### src/rtl/parking_pkg.sv
// Shared definitions for the parking lot gate logic: controller states,
// slot geometry and the encoding of the grant direction.
package parking_pkg;

    typedef enum logic [1:0] {
        IDLE   = 2'd0,
        GRANT  = 2'd1,
        HOLD   = 2'd2,
        COMMIT = 2'd3
    } gate_state_t;

    localparam int SLOTS  = 4;
    localparam int SLOT_W = 2;

    localparam logic DIR_ENTRY = 1'b1;
    localparam logic DIR_EXIT  = 1'b0;

endpackage

### src/rtl/free_slot_finder.sv
// Lowest-zero priority encoder over the occupancy vector. Returns the
// lowest-numbered free slot and flags when no slot is free.
module free_slot_finder
    import parking_pkg::*;
(
    input  logic [SLOTS-1:0]  occupancy,
    output logic [SLOT_W-1:0] slot,
    output logic              none_free
);

    // Scan from the top down so the lowest free index is written last and wins
    always_comb begin
        slot      = '0;
        none_free = 1'b1;
        for (int i = SLOTS - 1; i >= 0; i--) begin
            if (!occupancy[i]) begin
                slot      = SLOT_W'(i);
                none_free = 1'b0;
            end
        end
    end

endmodule

### src/rtl/gate_arbiter.sv
// Sequencing controller for the single parking gate. Latches entry/exit
// requests, arbitrates them round-robin, holds the door for OPEN_TICKS slow
// ticks and then commits the change to the occupancy register it owns.
// Optional feature: define GATE_ARB_STATS_EN to add the served_count and
// reject_count statistics outputs.
module gate_arbiter
    import parking_pkg::*;
#(
    parameter int OPEN_TICKS = 4
) (
    input  logic              clk,
    input  logic              reset,
    input  logic              tick,
    input  logic              entry_req,
    input  logic              exit_req,
    input  logic [SLOT_W-1:0] exit_slot,
    output logic [SLOTS-1:0]  occupancy,
    output logic [2:0]        free_count,
    output logic              full,
    output logic              door_open,
    output logic              grant_dir,
    output logic [SLOT_W-1:0] grant_slot,
    output logic              busy,
    output logic              reject_pulse,
    output logic              err_pulse
`ifdef GATE_ARB_STATS_EN
    ,
    output logic [7:0]        served_count,
    output logic [7:0]        reject_count
`endif
);

    gate_state_t       state_q, state_d;
    logic [SLOTS-1:0]  occupancy_q, occupancy_d;
    logic              entry_prev_q, entry_prev_d;
    logic              exit_prev_q, exit_prev_d;
    logic              pend_entry_q, pend_entry_d;
    logic              pend_exit_q, pend_exit_d;
    logic [SLOT_W-1:0] pend_slot_q, pend_slot_d;
    logic              rr_exit_q, rr_exit_d;
    logic [3:0]        tick_cnt_q, tick_cnt_d;
    logic              grant_dir_q, grant_dir_d;
    logic [SLOT_W-1:0] grant_slot_q, grant_slot_d;
    logic              reject_q, reject_d;
    logic              err_q, err_d;

    logic [SLOT_W-1:0] free_slot;
    logic              none_free;
    logic              pick_exit;

    free_slot_finder u_finder (
        .occupancy (occupancy_q),
        .slot      (free_slot),
        .none_free (none_free)
    );

    // Request capture, arbitration and the door sequence
    always_comb begin
        state_d      = state_q;
        occupancy_d  = occupancy_q;
        entry_prev_d = entry_req;
        exit_prev_d  = exit_req;
        pend_entry_d = pend_entry_q;
        pend_exit_d  = pend_exit_q;
        pend_slot_d  = pend_slot_q;
        rr_exit_d    = rr_exit_q;
        tick_cnt_d   = tick_cnt_q;
        grant_dir_d  = grant_dir_q;
        grant_slot_d = grant_slot_q;
        reject_d     = 1'b0;
        err_d        = 1'b0;
        pick_exit    = pend_exit_q && (!pend_entry_q || rr_exit_q);

        if (entry_req && !entry_prev_q && !pend_entry_q) begin
            pend_entry_d = 1'b1;
        end
        if (exit_req && !exit_prev_q && !pend_exit_q) begin
            pend_exit_d = 1'b1;
            pend_slot_d = exit_slot;
        end

        case (state_q)
            IDLE: begin
                if (pend_entry_q || pend_exit_q) begin
                    if (pick_exit) begin
                        if (!occupancy_q[pend_slot_q]) begin
                            err_d       = 1'b1;
                            pend_exit_d = 1'b0;
                        end else begin
                            grant_dir_d  = DIR_EXIT;
                            grant_slot_d = pend_slot_q;
                            state_d      = GRANT;
                        end
                    end else begin
                        if (none_free) begin
                            reject_d     = 1'b1;
                            pend_entry_d = 1'b0;
                        end else begin
                            grant_dir_d  = DIR_ENTRY;
                            grant_slot_d = free_slot;
                            state_d      = GRANT;
                        end
                    end
                end
            end
            GRANT: begin
                tick_cnt_d = '0;
                state_d    = HOLD;
            end
            HOLD: begin
                if (tick) begin
                    tick_cnt_d = tick_cnt_q + 4'd1;
                    if (tick_cnt_q + 4'd1 == 4'(OPEN_TICKS)) begin
                        state_d = COMMIT;
                    end
                end
            end
            COMMIT: begin
                occupancy_d[grant_slot_q] = grant_dir_q;
                if (grant_dir_q == DIR_ENTRY) begin
                    pend_entry_d = 1'b0;
                    rr_exit_d    = 1'b1;
                end else begin
                    pend_exit_d = 1'b0;
                    rr_exit_d   = 1'b0;
                end
                state_d = IDLE;
            end
            default: state_d = IDLE;
        endcase
    end

    // Controller state registers; reset discards pending and in-flight work
    always_ff @(posedge clk or negedge reset) begin
        if (!reset) begin
            state_q      <= IDLE;
            occupancy_q  <= '0;
            entry_prev_q <= 1'b0;
            exit_prev_q  <= 1'b0;
            pend_entry_q <= 1'b0;
            pend_exit_q  <= 1'b0;
            pend_slot_q  <= '0;
            rr_exit_q    <= 1'b1;
            tick_cnt_q   <= '0;
            grant_dir_q  <= 1'b0;
            grant_slot_q <= '0;
            reject_q     <= 1'b0;
            err_q        <= 1'b0;
        end else begin
            state_q      <= state_d;
            occupancy_q  <= occupancy_d;
            entry_prev_q <= entry_prev_d;
            exit_prev_q  <= exit_prev_d;
            pend_entry_q <= pend_entry_d;
            pend_exit_q  <= pend_exit_d;
            pend_slot_q  <= pend_slot_d;
            rr_exit_q    <= rr_exit_d;
            tick_cnt_q   <= tick_cnt_d;
            grant_dir_q  <= grant_dir_d;
            grant_slot_q <= grant_slot_d;
            reject_q     <= reject_d;
            err_q        <= err_d;
        end
    end

    // Count the free slots from the registered occupancy
    always_comb begin
        free_count = '0;
        for (int i = 0; i < SLOTS; i++) begin
            free_count = free_count + {2'b00, ~occupancy_q[i]};
        end
    end

    assign occupancy    = occupancy_q;
    assign full         = none_free;
    assign door_open    = (state_q == GRANT) || (state_q == HOLD);
    assign grant_dir    = grant_dir_q;
    assign grant_slot   = grant_slot_q;
    assign busy         = (state_q != IDLE);
    assign reject_pulse = reject_q;
    assign err_pulse    = err_q;

`ifdef GATE_ARB_STATS_EN
    logic [7:0] served_q, served_d;
    logic [7:0] refused_q, refused_d;

    // Next values of the wrapping grant and refusal counters
    always_comb begin
        served_d  = served_q;
        refused_d = refused_q;
        if (state_q == COMMIT) begin
            served_d = served_q + 8'd1;
        end
        if (reject_d || err_d) begin
            refused_d = refused_q + 8'd1;
        end
    end

    // Statistics registers
    always_ff @(posedge clk or negedge reset) begin
        if (!reset) begin
            served_q  <= '0;
            refused_q <= '0;
        end else begin
            served_q  <= served_d;
            refused_q <= refused_d;
        end
    end

    assign served_count = served_q;
    assign reject_count = refused_q;
`endif

endmodule

### config.mk
export PLATFORM = ihp-sg13g2
export DESIGN_NAME = gate_arbiter
export DESIGN_NICKNAME = d
export VERILOG_FILES = /design/src/rtl/parking_pkg.sv /design/src/rtl/free_slot_finder.sv /design/src/rtl/gate_arbiter.sv
export SDC_FILE = /design/constraint.sdc
export NUM_CORES = 1
export LEC_CHECK = 0
export BUFFER_PORTS_ARGS = -buffer_cell sg13g2_buf_2
export CORE_AREA = 24 24 87 90
export DETAILED_ROUTE_END_ITERATION = 10
export DIE_AREA = 0 0 111 114
export HOLD_SLACK_MARGIN = 0.03
export PLACE_DENSITY = 0.78
export SLEW_MARGIN = 10
export SYNTH_ARGS = -nofsm -noshare
export SYNTH_HDL_FRONTEND = slang
export SYNTH_SLANG_ARGS = --single-unit
### constraint.sdc
create_clock -name clk -period 1.1 [get_ports clk]
set_input_delay 0.165 -clock clk [delete_from_list [all_inputs] [get_ports clk]]
set_output_delay 0.165 -clock clk [all_outputs]
set_load 0.02 [all_outputs]
==> results_dict.tcl, run 1 <==
set metrics [dict create \
    drt_pass1_iterations 4 \
    grt_max_degree 9 \
    vias 951 \
    hold_violations 0 \
    powerDensity_nw_per_um2 1440 \
    grt_antenna_before_repair 0 \
    syn_inst 117 \
    drive_above_1_share_pct 23.1 \
    dieArea_um2 12700 \
    cts.clk_slew.worst_paths_ns 0.06 \
    drv_slew 0 \
    post-route-worst-setup-slack_ns 0.0307 \
    antenna_left 0 \
    grt_pass1_vias 995 \
    clock_sink_count 22 \
    worstSetupPathType "flip-flop to output pin" \
    gp_congestion 0.499 \
    post_drt_wl_per_cell_um 24.7 \
    utilization_pct 63.4 \
    yosys_warnings 1 \
    grt_util_all_layers_pct 4.52 \
    cp.required_ns 0.94 \
    io_pins 22 \
    synth_xor_area_share_pct 4.16 \
    hp-class "input port to flip-flop" \
    period_share_pct 97.2 \
    antenna_cells 0 \
    die_w_um 111 \
    p_leak_uw 0.103 \
    n_fill_cell 181 \
    drv_cap 0 \
    max_slew_margin_pct 89.8 \
    syn-num-nets 124 \
    gr-total-overflow 0 \
    vias_per_cell 6.10 \
    cts_max_level 2 \
    final_common_cell "buf_2" \
    ys_seq_area_share_pct 51.5 \
    clk_path_buf_depth 2 \
    post_dp_cell_area_um2 2260 \
    start_kind "flip-flop" \
    ir_drop_mv 7.12 \
    coreArea_um2 3800 \
    grt_pass1_wl_um 6210 \
    synth_simple_gate_area_share_pct 16.3 \
    final_cell_mix "30 x buf_2, 19 x dfrbpq_1, 13 x inv_1, 12 x a21oi_1, 12 x buf_1" \
    arrival_ns 0.90 \
    clock_skew_ns 0.00547 \
    final_area_um2 2410 \
    area_growth_pct 15.2 \
    synth_comb_area_leader "simple AND/OR/NAND/NOR gates" \
    synth_mux_area_share_pct 7.89 \
    die_h_um 114 \
    nets 163 \
    io_buffers 21 \
    row_count 16 \
    synth-compound-area-share_pct 12.2 \
    cts_root_buf "buf_2" \
    drt_iter0_drc 33 \
    cts_tree "built" \
    place_ws_ns 0.108 \
    insertion_delay_ns 0.20 \
    n_tap_cell 0 \
    critPathMaxFanout 7 \
    ys_seq_elements 22 \
    outcome "completed" \
    wirelength_um 3850 \
    synth_area_per_cell_um2 17.9 \
    rsz0062_at_grt "true" \
    drv_fanout 0 \
    hpwl_um 2950 \
    fin_crit_ns 1.07 \
    syn_area_um2 2090 \
    drc 0 \
    start_util_pct 55.0 \
    cp-end-kind "output pin" \
    setup-violations-final 0 \
    max_clock_freq_mhz 935 \
    cts_buffers 5 \
    synth_cell_types 27 \
    worstMarginPinSlew_ns 0.255 \
]
-- final timing paths --
check,slack (ns),to,cells after the start,from
setup reg to reg,0.07,grant_slot[0],6,occupancy[2]
setup / recovery,0.03,free_count[1],3,occupancy[1]
max in group asynchronous,0.63,occupancy[3],2,reset
hold reg to reg,0.31,state_q[0],1,tick_cnt_q[2]
min in group asynchronous,0.16,err_pulse,1,reset
hold / removal,0.15,pend_slot_q[1],2,exit_slot[1]
-- layer usage --
layer   track usage (%)  routed length (um)
Metal5                0                   0
Metal4            0.116                  87
Metal3             7.36                1710
Metal2             11.1                2060
-- report_power, final --
group	total, uW	switching (uW)	internal [uW]
Sequential	1730	211	1520
Clock	271	174	96.5
Combinational	1460	788	671
Total	3460	1170	2280
-- worst max-delay path: stages, from the launching register on --
cell,delay [ns]
dfrbpq_1,0.26
nor4_1,0.24
a221oi_1,0.08
buf_2,0.12
-- stage by stage --
step,total power [uW],instances,hold slack (ns),setup TNS (ns)
floorplan,2740,117,0.197,0
global placement,3080,142,0.264,0
detailed placement,3120,142,0.266,0
CTS,3410,150,0.0414,0
global route,3710,156,0.129,-0.144
finish,3460,156,0.152,0
-- registers in the layout, summed over array words and instances, names as in the netlist, 2 cells and up --
signal / count
occupancy: 4
state_q: 2
grant_slot: 2
pend_slot_q: 2
tick_cnt_q: 4
-- Yosys cell counts, drive strengths merged --
cell type / number / area, um^2
a21o: 1 / 14.5
nand3: 6 / 54.4
nor2b: 3 / 27.2
buf: 7 / 105
a21oi: 12 / 109
a221oi: 2 / 29.0
or2: 1 / 9.07
xnor2: 3 / 43.5
nor2: 2 / 14.5
inv: 11 / 59.9
nand2: 4 / 29.0
dfrbpq: 22 / 1080
a22oi: 2 / 21.7
nor3: 5 / 45.4
nand2b: 5 / 45.4
nand4: 2 / 21.8
and3: 1 / 12.7
nand3b: 1 / 12.7
mux2: 7 / 127
o21ai: 9 / 81.6
nor4: 1 / 10.9
xor2: 3 / 43.5
and2: 5 / 45.4
mux4: 1 / 38.1
or3: 1 / 12.7
-- cell type report --
| type | count | area (um^2) | share of cell area (%) |
|---|---|---|---|
| sequential | 22 | 1080 | 45.0 |
| multi-input combinational | 77 | 864 | 35.8 |
| timing repair buffer | 39 | 347 | 14.4 |
| inverter | 11 | 59.9 | 2.48 |
| clock buffer | 5 | 45.4 | 1.88 |
| clock inverter | 2 | 10.9 | 0.452 |
-- timing repair --
item	4_1_cts	5_1_grt
setup buffers	3	4
hold endpoints to repair	0	2
resized for setup	2	5
pin swaps	1	2
setup endpoints to repair	3	9
hold buffers	0	2
-- logic make-up after synthesis --
family          Yosys count
xor+xnor                  6
buf+inv                  18
simple gates             37
mux                       8
flops                    22
compound gates           26
No activity file was read; power rests on OpenSTA's default activity.
==> run 2, diff against run 1 <==
--- a/config.mk
+++ b/config.mk
@@ -10,8 +10,9 @@
 export DETAILED_ROUTE_END_ITERATION = 10
 export DIE_AREA = 0 0 111 114
 export HOLD_SLACK_MARGIN = 0.03
-export PLACE_DENSITY = 0.78
+export PLACE_DENSITY = 0.77
 export SLEW_MARGIN = 10
 export SYNTH_ARGS = -nofsm -noshare
 export SYNTH_HDL_FRONTEND = slang
+export SYNTH_HIERARCHICAL = 1
 export SYNTH_SLANG_ARGS = --single-unit
==> run 2 against run 1 <==
Compared with the run above: the run now ends with setup timing unresolved; count of clock-buffer cells in the layout is the same; global-route usage did not move; first-iteration DRC count grew to 2.7 times the previous value; routed wire length rose by 1.5%; sequential power is essentially flat; final area rose by 5.3%.
==> results_dict.tcl, run 2 <==
set metrics [dict create \
    worstHoldStart "exit_slot[1]" \
    cts_root_buf "buf_2" \
    critPathMostFrequentCell "buf_2" \
    grt_util_all_layers_pct 4.52 \
    worst_hold_path.endpoint "pend_slot_q[1]" \
    drv_slew 0 \
    route.metal3.wl_um 1750 \
    die_h_um 114 \
    hold_violations 0 \
    grt_pass1_vias 1005 \
    gp_congestion 0.528 \
    start_kind "flip-flop" \
    die_w_um 111 \
    cts_max_level 2 \
    yosys_warnings 4 \
    period_share_pct 104 \
    clock_sink_count 22 \
    post_dp_cell_area_um2 2310 \
    hp-class "input port to flip-flop" \
    syn_inst 115 \
    hpwl_um 2930 \
    final_area_um2 2540 \
    max_clock_freq_mhz 876 \
    cts_tree "built" \
    setup-violations-final 4 \
    grt_max_degree 9 \
    arrival_ns 0.98 \
    nets 170 \
    grt_pass1_wl_um 6120 \
    final_cell_mix "30 x buf_2, 18 x dfrbpq_1, 12 x inv_1, 12 x o21ai_1, 12 x buf_1" \
    whs_ns 0.149 \
    fin_cells 163 \
    yosysMostFrequentCell "dfrbpq_1" \
    synth.area.top_cells "dfrbpq_1 53%, mux2_1 7.1%, o21ai_1 5.3%" \
    vias_per_cell 6.16 \
    clk_path_buf_depth 2 \
    utilization_pct 66.7 \
    metal4_length_um 124 \
    powerDensity_nw_per_um2 1400 \
    synth_ff_type "dfrbpq_1" \
    antenna_left 0 \
    reg2reg_from "occupancy[3]" \
    insertion_delay_ns 0.20 \
    drt_iter0_drc 90 \
    post-route-worst-setup-slack_ns -0.0422 \
    clock_skew_ns 0.00447 \
    crit_path_cell_trace "buf_8 -> buf_1 -> buf_2 -> xor2_1 -> xnor2_1 -> buf_2" \
    io_pins 22 \
    slowest_stage "dfrbpq_2" \
    drive_above_1_share_pct 27.0 \
    n_tap_cell 0 \
    cts.clk_slew.worst_paths_ns 0.07 \
    outcome "finished, violations left" \
    post_drt_wl_per_cell_um 24.0 \
    crit_buf_inv 4 \
    syn_area_um2 2040 \
    drv_fanout 0 \
    row_count 16 \
    dp_cells 145 \
    area_growth_pct 24.2 \
    hold_path_depth 2 \
    wl_metal2_um 2030 \
    vias 1004 \
    n_fill_cell 186 \
    p_leak_uw 0.0957 \
    drt_pass1_iterations 4 \
    synth_area_per_cell_um2 17.8 \
    synth_top_area_share_pct 52.8 \
    cts_buffers 5 \
    synth_top_area_cell "dfrbpq_1" \
    rrSetupSlack_ns -0.01 \
    worstSetupPathType "flip-flop to output pin" \
    max_slew_margin_pct 91.2 \
    rsz0062_at_grt "true" \
    ys_seq_area_share_pct 52.8 \
    io_buffers 21 \
    syn-num-nets 122 \
    worstMarginPinSlew_ns 0.221 \
    final_common_cell "buf_2" \
    synth_cell_types 25 \
    cp.required_ns 0.94 \
    multi_input_area_um2 909 \
    gr-total-overflow 0 \
    drv_cap 0 \
    dieArea_um2 12700 \
    start_util_pct 53.7 \
    ir_drop_mv 17.7 \
    seq_area_um2 1090 \
    cp-end-kind "output pin" \
    drc 0 \
    r2r_end "grant_slot[0]" \
    fin_crit_ns 1.14 \
    violations "setup timing" \
    ys_seq_elements 22 \
    reg2reg_depth 7 \
    coreArea_um2 3800 \
    yosys-top-cells-count "22 x dfrbpq_1, 12 x o21ai_1, 10 x inv_1, 10 x nor3_1" \
    critPathTopFamily "buffers and inverters" \
    critPathMaxFanout 5 \
    antenna_cells 0 \
    grt_antenna_before_repair 0 \
    wirelength_um 3910 \
    cpPeakStageDelay_ns 0.21 \
]
==> run 2: changes by cell type in the layout (fill, tap and decap cells not counted), moves of 3 or more <==
cell / delta
nor3_1: +7
a21oi_1: -5
nand2_1: +4
and2_1: -3
buf_8: +3
nor2_1: +3
o21ai_1: +3
==> run 2: worst max-delay path by stage <==
stage / start / endpoint / slack (ns) / cells past startpoint
floorplan: occupancy[1] / grant_slot[1] / 0.005 / 5
global placement: pend_slot_q[0] / grant_slot[0] / 0.09 / 4
detailed placement: pend_slot_q[0] / grant_slot[0] / 0.04 / 4
CTS: occupancy[2] / free_count[1] / -0.04 / 5
global route: occupancy[3] / free_count[1] / -0.14 / 5
finish: occupancy[3] / free_count[0] / -0.04 / 6
==> run 2: logic make-up after synthesis <==
logic type | after synthesis | synth area share (%)
AO/OA/AOI/OAI | 23 | 11.1
XOR/XNOR | 5 | 3.55
buffers and inverters | 12 | 3.37
flip-flops | 22 | 52.8
multiplexers | 11 | 10.9
AND/OR/NAND/NOR | 42 | 18.3
==> run 2: routing by layer <==
metal	global-route usage [%]	share of wire [%]
Metal5	0	0
Metal4	0	3.2
Metal3	7.36	45
Metal2	11.2	52
==> run 2: timing repair <==
action,in CTS,in global routing
hold buffers,0,2
resized for setup,7,7
setup buffers,5,4
hold endpoints to repair,0,2
pin swaps,4,4
endpoints found under the setup margin,3,6
gates cloned,0,0
==> run 2: worst reg2reg max path, stage delays in order, from the launching register on <==
cell	delay, ns
dfrbpq_2	0.21
buf_1	0.10
and4_2	0.18
nand2b_1	0.07
a21oi_1	0.04
o21ai_1	0.12
buf_2	0.12
mux2_1	0.16
==> run 2: final cells by class <==
| class | count | area share (%) |
|---|---|---|
| clock inverters | 2 | 0.429 |
| flip-flops and latches | 22 | 42.8 |
| inverters | 10 | 2.15 |
| clock buffers | 5 | 1.79 |
| repair buffers | 43 | 17.0 |
| multi-input cells | 81 | 35.8 |
==> run 2: through the flow <==
stage               total power, uW  worst slack [ns]  setup TNS [ns]
finish                         3550           -0.0422         -0.0631
global route                   3780            -0.138          -0.435
CTS                            3470           -0.0432          -0.106
detailed placement             3120            0.0394               0
global placement               3080            0.0873               0
floorplan                      2630           0.00533               0
==> run 2: power by group <==
group          internal, uW  switching (uW)  total [uW]
registers              1520             220        1740
logic                   767             768        1530
clock network          96.5             173         270
==> run 3, diff against run 2 <==
--- a/config.mk
+++ b/config.mk
@@ -5,6 +5,7 @@
 export SDC_FILE = /design/constraint.sdc
 export NUM_CORES = 1
 export LEC_CHECK = 0
+export ABC_AREA = 1
 export BUFFER_PORTS_ARGS = -buffer_cell sg13g2_buf_2
 export CORE_AREA = 24 24 87 90
 export DETAILED_ROUTE_END_ITERATION = 10
==> run 3 against run 2 <==
Compared with the run above: the flow still finishes with violations (setup timing); via count is 3.6% lower; utilization is 3.1 points lower; die area stayed put; area after synthesis is 0.80% higher; largest power group unchanged; cell count is 7.4% higher.
==> results_dict.tcl, run 3 <==
set metrics [dict create \
    p_leak_uw 0.0987 \
    comb_power_share_pct 44.2 \
    antenna_cells 0 \
    syn_inst 136 \
    wl_metal2_um 2050 \
    worstSetupPathType "flip-flop to output pin" \
    final_cell_mix "26 x buf_2, 21 x inv_1, 20 x dfrbpq_1, 19 x nand2_1" \
    n_tap_cell 0 \
    vias 968 \
    wirelength_um 3770 \
    clockPowerShare_pct 7.6 \
    synth_top_area_cell "dfrbpq_1" \
    grt_pass1_vias 968 \
    start_util_pct 54.2 \
    synth_comb_area_leader "simple AND/OR/NAND/NOR gates" \
    synth-compound-area-share_pct 11.1 \
    n_fill_cell 206 \
    row_count 16 \
    synth.area.top_cells "dfrbpq_1 52%, nand2_1 6.7%, inv_1 5.6%" \
    fin_cells 175 \
    p_int_uw 2250 \
    cts.clk_slew.worst_paths_ns 0.06 \
    die_w_um 111 \
    cts_max_level 2 \
    ir_drop_mv 9.44 \
    start_kind "flip-flop" \
    violations "setup timing" \
    io_pins 22 \
    die_h_um 114 \
    cp.required_ns 0.94 \
    critPathMaxFanout 3 \
    route.metal3.wl_um 1680 \
    synth_area_per_cell_um2 15.1 \
    synth_mux_area_share_pct 0.881 \
    grt_antenna_before_repair 0 \
    max_clock_freq_mhz 829 \
    cts_root_buf "buf_2" \
    period_share_pct 110 \
    grt_util_all_layers_pct 4.47 \
    antenna_left 0 \
    synth_xor_area_share_pct 3.52 \
    multi_input_area_um2 836 \
    clock_skew_ns 0.00108 \
    metal4_length_um 37 \
    clock_sink_count 22 \
    ys_seq_area_share_pct 52.3 \
    switchingPower_uw 1270 \
    arrival_ns 1.04 \
    yosysMostFrequentCell "dfrbpq_1" \
    drv_slew 0 \
    cp-end-kind "output pin" \
    final_common_cell "buf_2" \
    synth_top_area_share_pct 52.3 \
    post-route-worst-setup-slack_ns -0.106 \
    drt_iter0_drc 58 \
    hold_violations 0 \
    sw_frac_of_total_pct 36.1 \
    hp-class "input port to flip-flop" \
    worstMarginPinSlew_ns 0.243 \
    dp_cells 162 \
    drv_fanout 0 \
    post_dp_cell_area_um2 2290 \
    yosys_warnings 4 \
    dieArea_um2 12700 \
    max_slew_margin_pct 90.3 \
    post_drt_wl_per_cell_um 21.5 \
    final_area_um2 2420 \
    powerDensity_nw_per_um2 1450 \
    drt_pass1_iterations 4 \
    seq_area_um2 1080 \
    grt_pass1_wl_um 6050 \
    ys_seq_elements 22 \
    synth_cell_types 23 \
    seq_power_share_pct 48.2 \
    nets 182 \
    coreArea_um2 3800 \
    grt_max_degree 9 \
    hpwl_um 2850 \
    io_buffers 21 \
    setup-violations-final 3 \
    drive_above_1_share_pct 28.6 \
    drc 0 \
    cts_buffers 5 \
    outcome "finished, violations left" \
    fin_crit_ns 1.21 \
    cts_tree "built" \
    insertion_delay_ns 0.20 \
    syn-num-nets 143 \
    syn_area_um2 2060 \
    gp_congestion 0.501 \
    synth_ff_type "dfrbpq_1" \
    rsz0062_at_grt "true" \
    drv_cap 0 \
    area_growth_pct 17.4 \
    synth_simple_gate_area_share_pct 24.7 \
    yosys-top-cells-count "22 x dfrbpq_1, 21 x inv_1, 19 x nand2_1" \
    vias_per_cell 5.53 \
    gr-total-overflow 0 \
    clk_path_buf_depth 2 \
]
[run 3: repair_timing]
item / 4_1_cts / 5_1_grt
hold buffers: 0 / 0
pin swaps: 1 / 3
endpoints found under the setup margin: 3 / 8
resized for setup: 4 / 3
setup buffers: 5 / 3
hold endpoints to repair: 0 / 0
[run 3: area by class of cell]
type / instances / area share [%]
flip-flops and latches: 22 / 44.7
multi-input cells: 88 / 34.6
repair buffers: 32 / 11.9
inverters: 26 / 6.53
clock buffers: 5 / 1.88
clock inverters: 2 / 0.450
[run 3: power by group through the flow]
stage / logic, uW / registers, uW / clock network [uW]
6_report: 1550 / 1700 / 268
4_1_cts: 1520 / 1700 / 277
2_1_floorplan: 876 / 1750 / 0
5_1_grt: 1740 / 1730 / 308
3_5_place_dp: 1390 / 1720 / 0
3_3_place_gp: 1360 / 1710 / 0
[run 3: stage by stage]
step	total power, uW	util (%)	worst slack (ns)	hold slack (ns)	TNS (ns)
after floorplan	2620	-	0.104	0.197	0
after global placement	3060	60.1	0.144	0.265	0
after detailed placement	3110	60.1	0.0699	0.267	0
after CTS	3500	63.1	-0.0859	0.0478	-0.205
after global routing	3780	63.6	-0.177	0.0346	-0.514
final	3520	63.6	-0.106	0.0530	-0.276
[run 3: worst paths after layout]
kind	startpoint	slack, ns	cells past startpoint	to
max	occupancy[1]	-0.11	5	free_count[0]
min	entry_req	0.05	1	entry_prev_q
max reg2reg	occupancy[1]	0.09	9	grant_slot[0]
min reg2reg	tick_cnt_q[1]	0.29	2	tick_cnt_q[1]
max in group asynchronous	reset	0.64	2	occupancy[2]
min in group asynchronous	reset	0.16	1	entry_prev_q
[run 3: worst max-delay path, cell delays in order (launching register included)]
cell and delay [ns]:
dfrbpq_2 0.21, xnor2_1 0.15, xor2_1 0.18, buf_1 0.11
xnor2_1 0.08, buf_2 0.11
[run 3: routing by layer]
| metal | GRT usage, % | share of wire, % |
|---|---|---|
| Metal2 | 11.7 | 54 |
| Metal3 | 6.85 | 45 |
| Metal4 | 0 | 0.98 |
| Metal5 | 0 | 0 |
[run 3: cell families (layout without fill, tap and decap cells)]
| kind of cell | after synthesis | in the layout |
|---|---|---|
| AO/OA/AOI/OAI | 23 | 23 |
| XOR/XNOR | 5 | 5 |
| buffers and inverters | 26 | 65 |
| flip-flops | 22 | 22 |
| multiplexers | 1 | 1 |
| AND/OR/NAND/NOR | 59 | 59 |
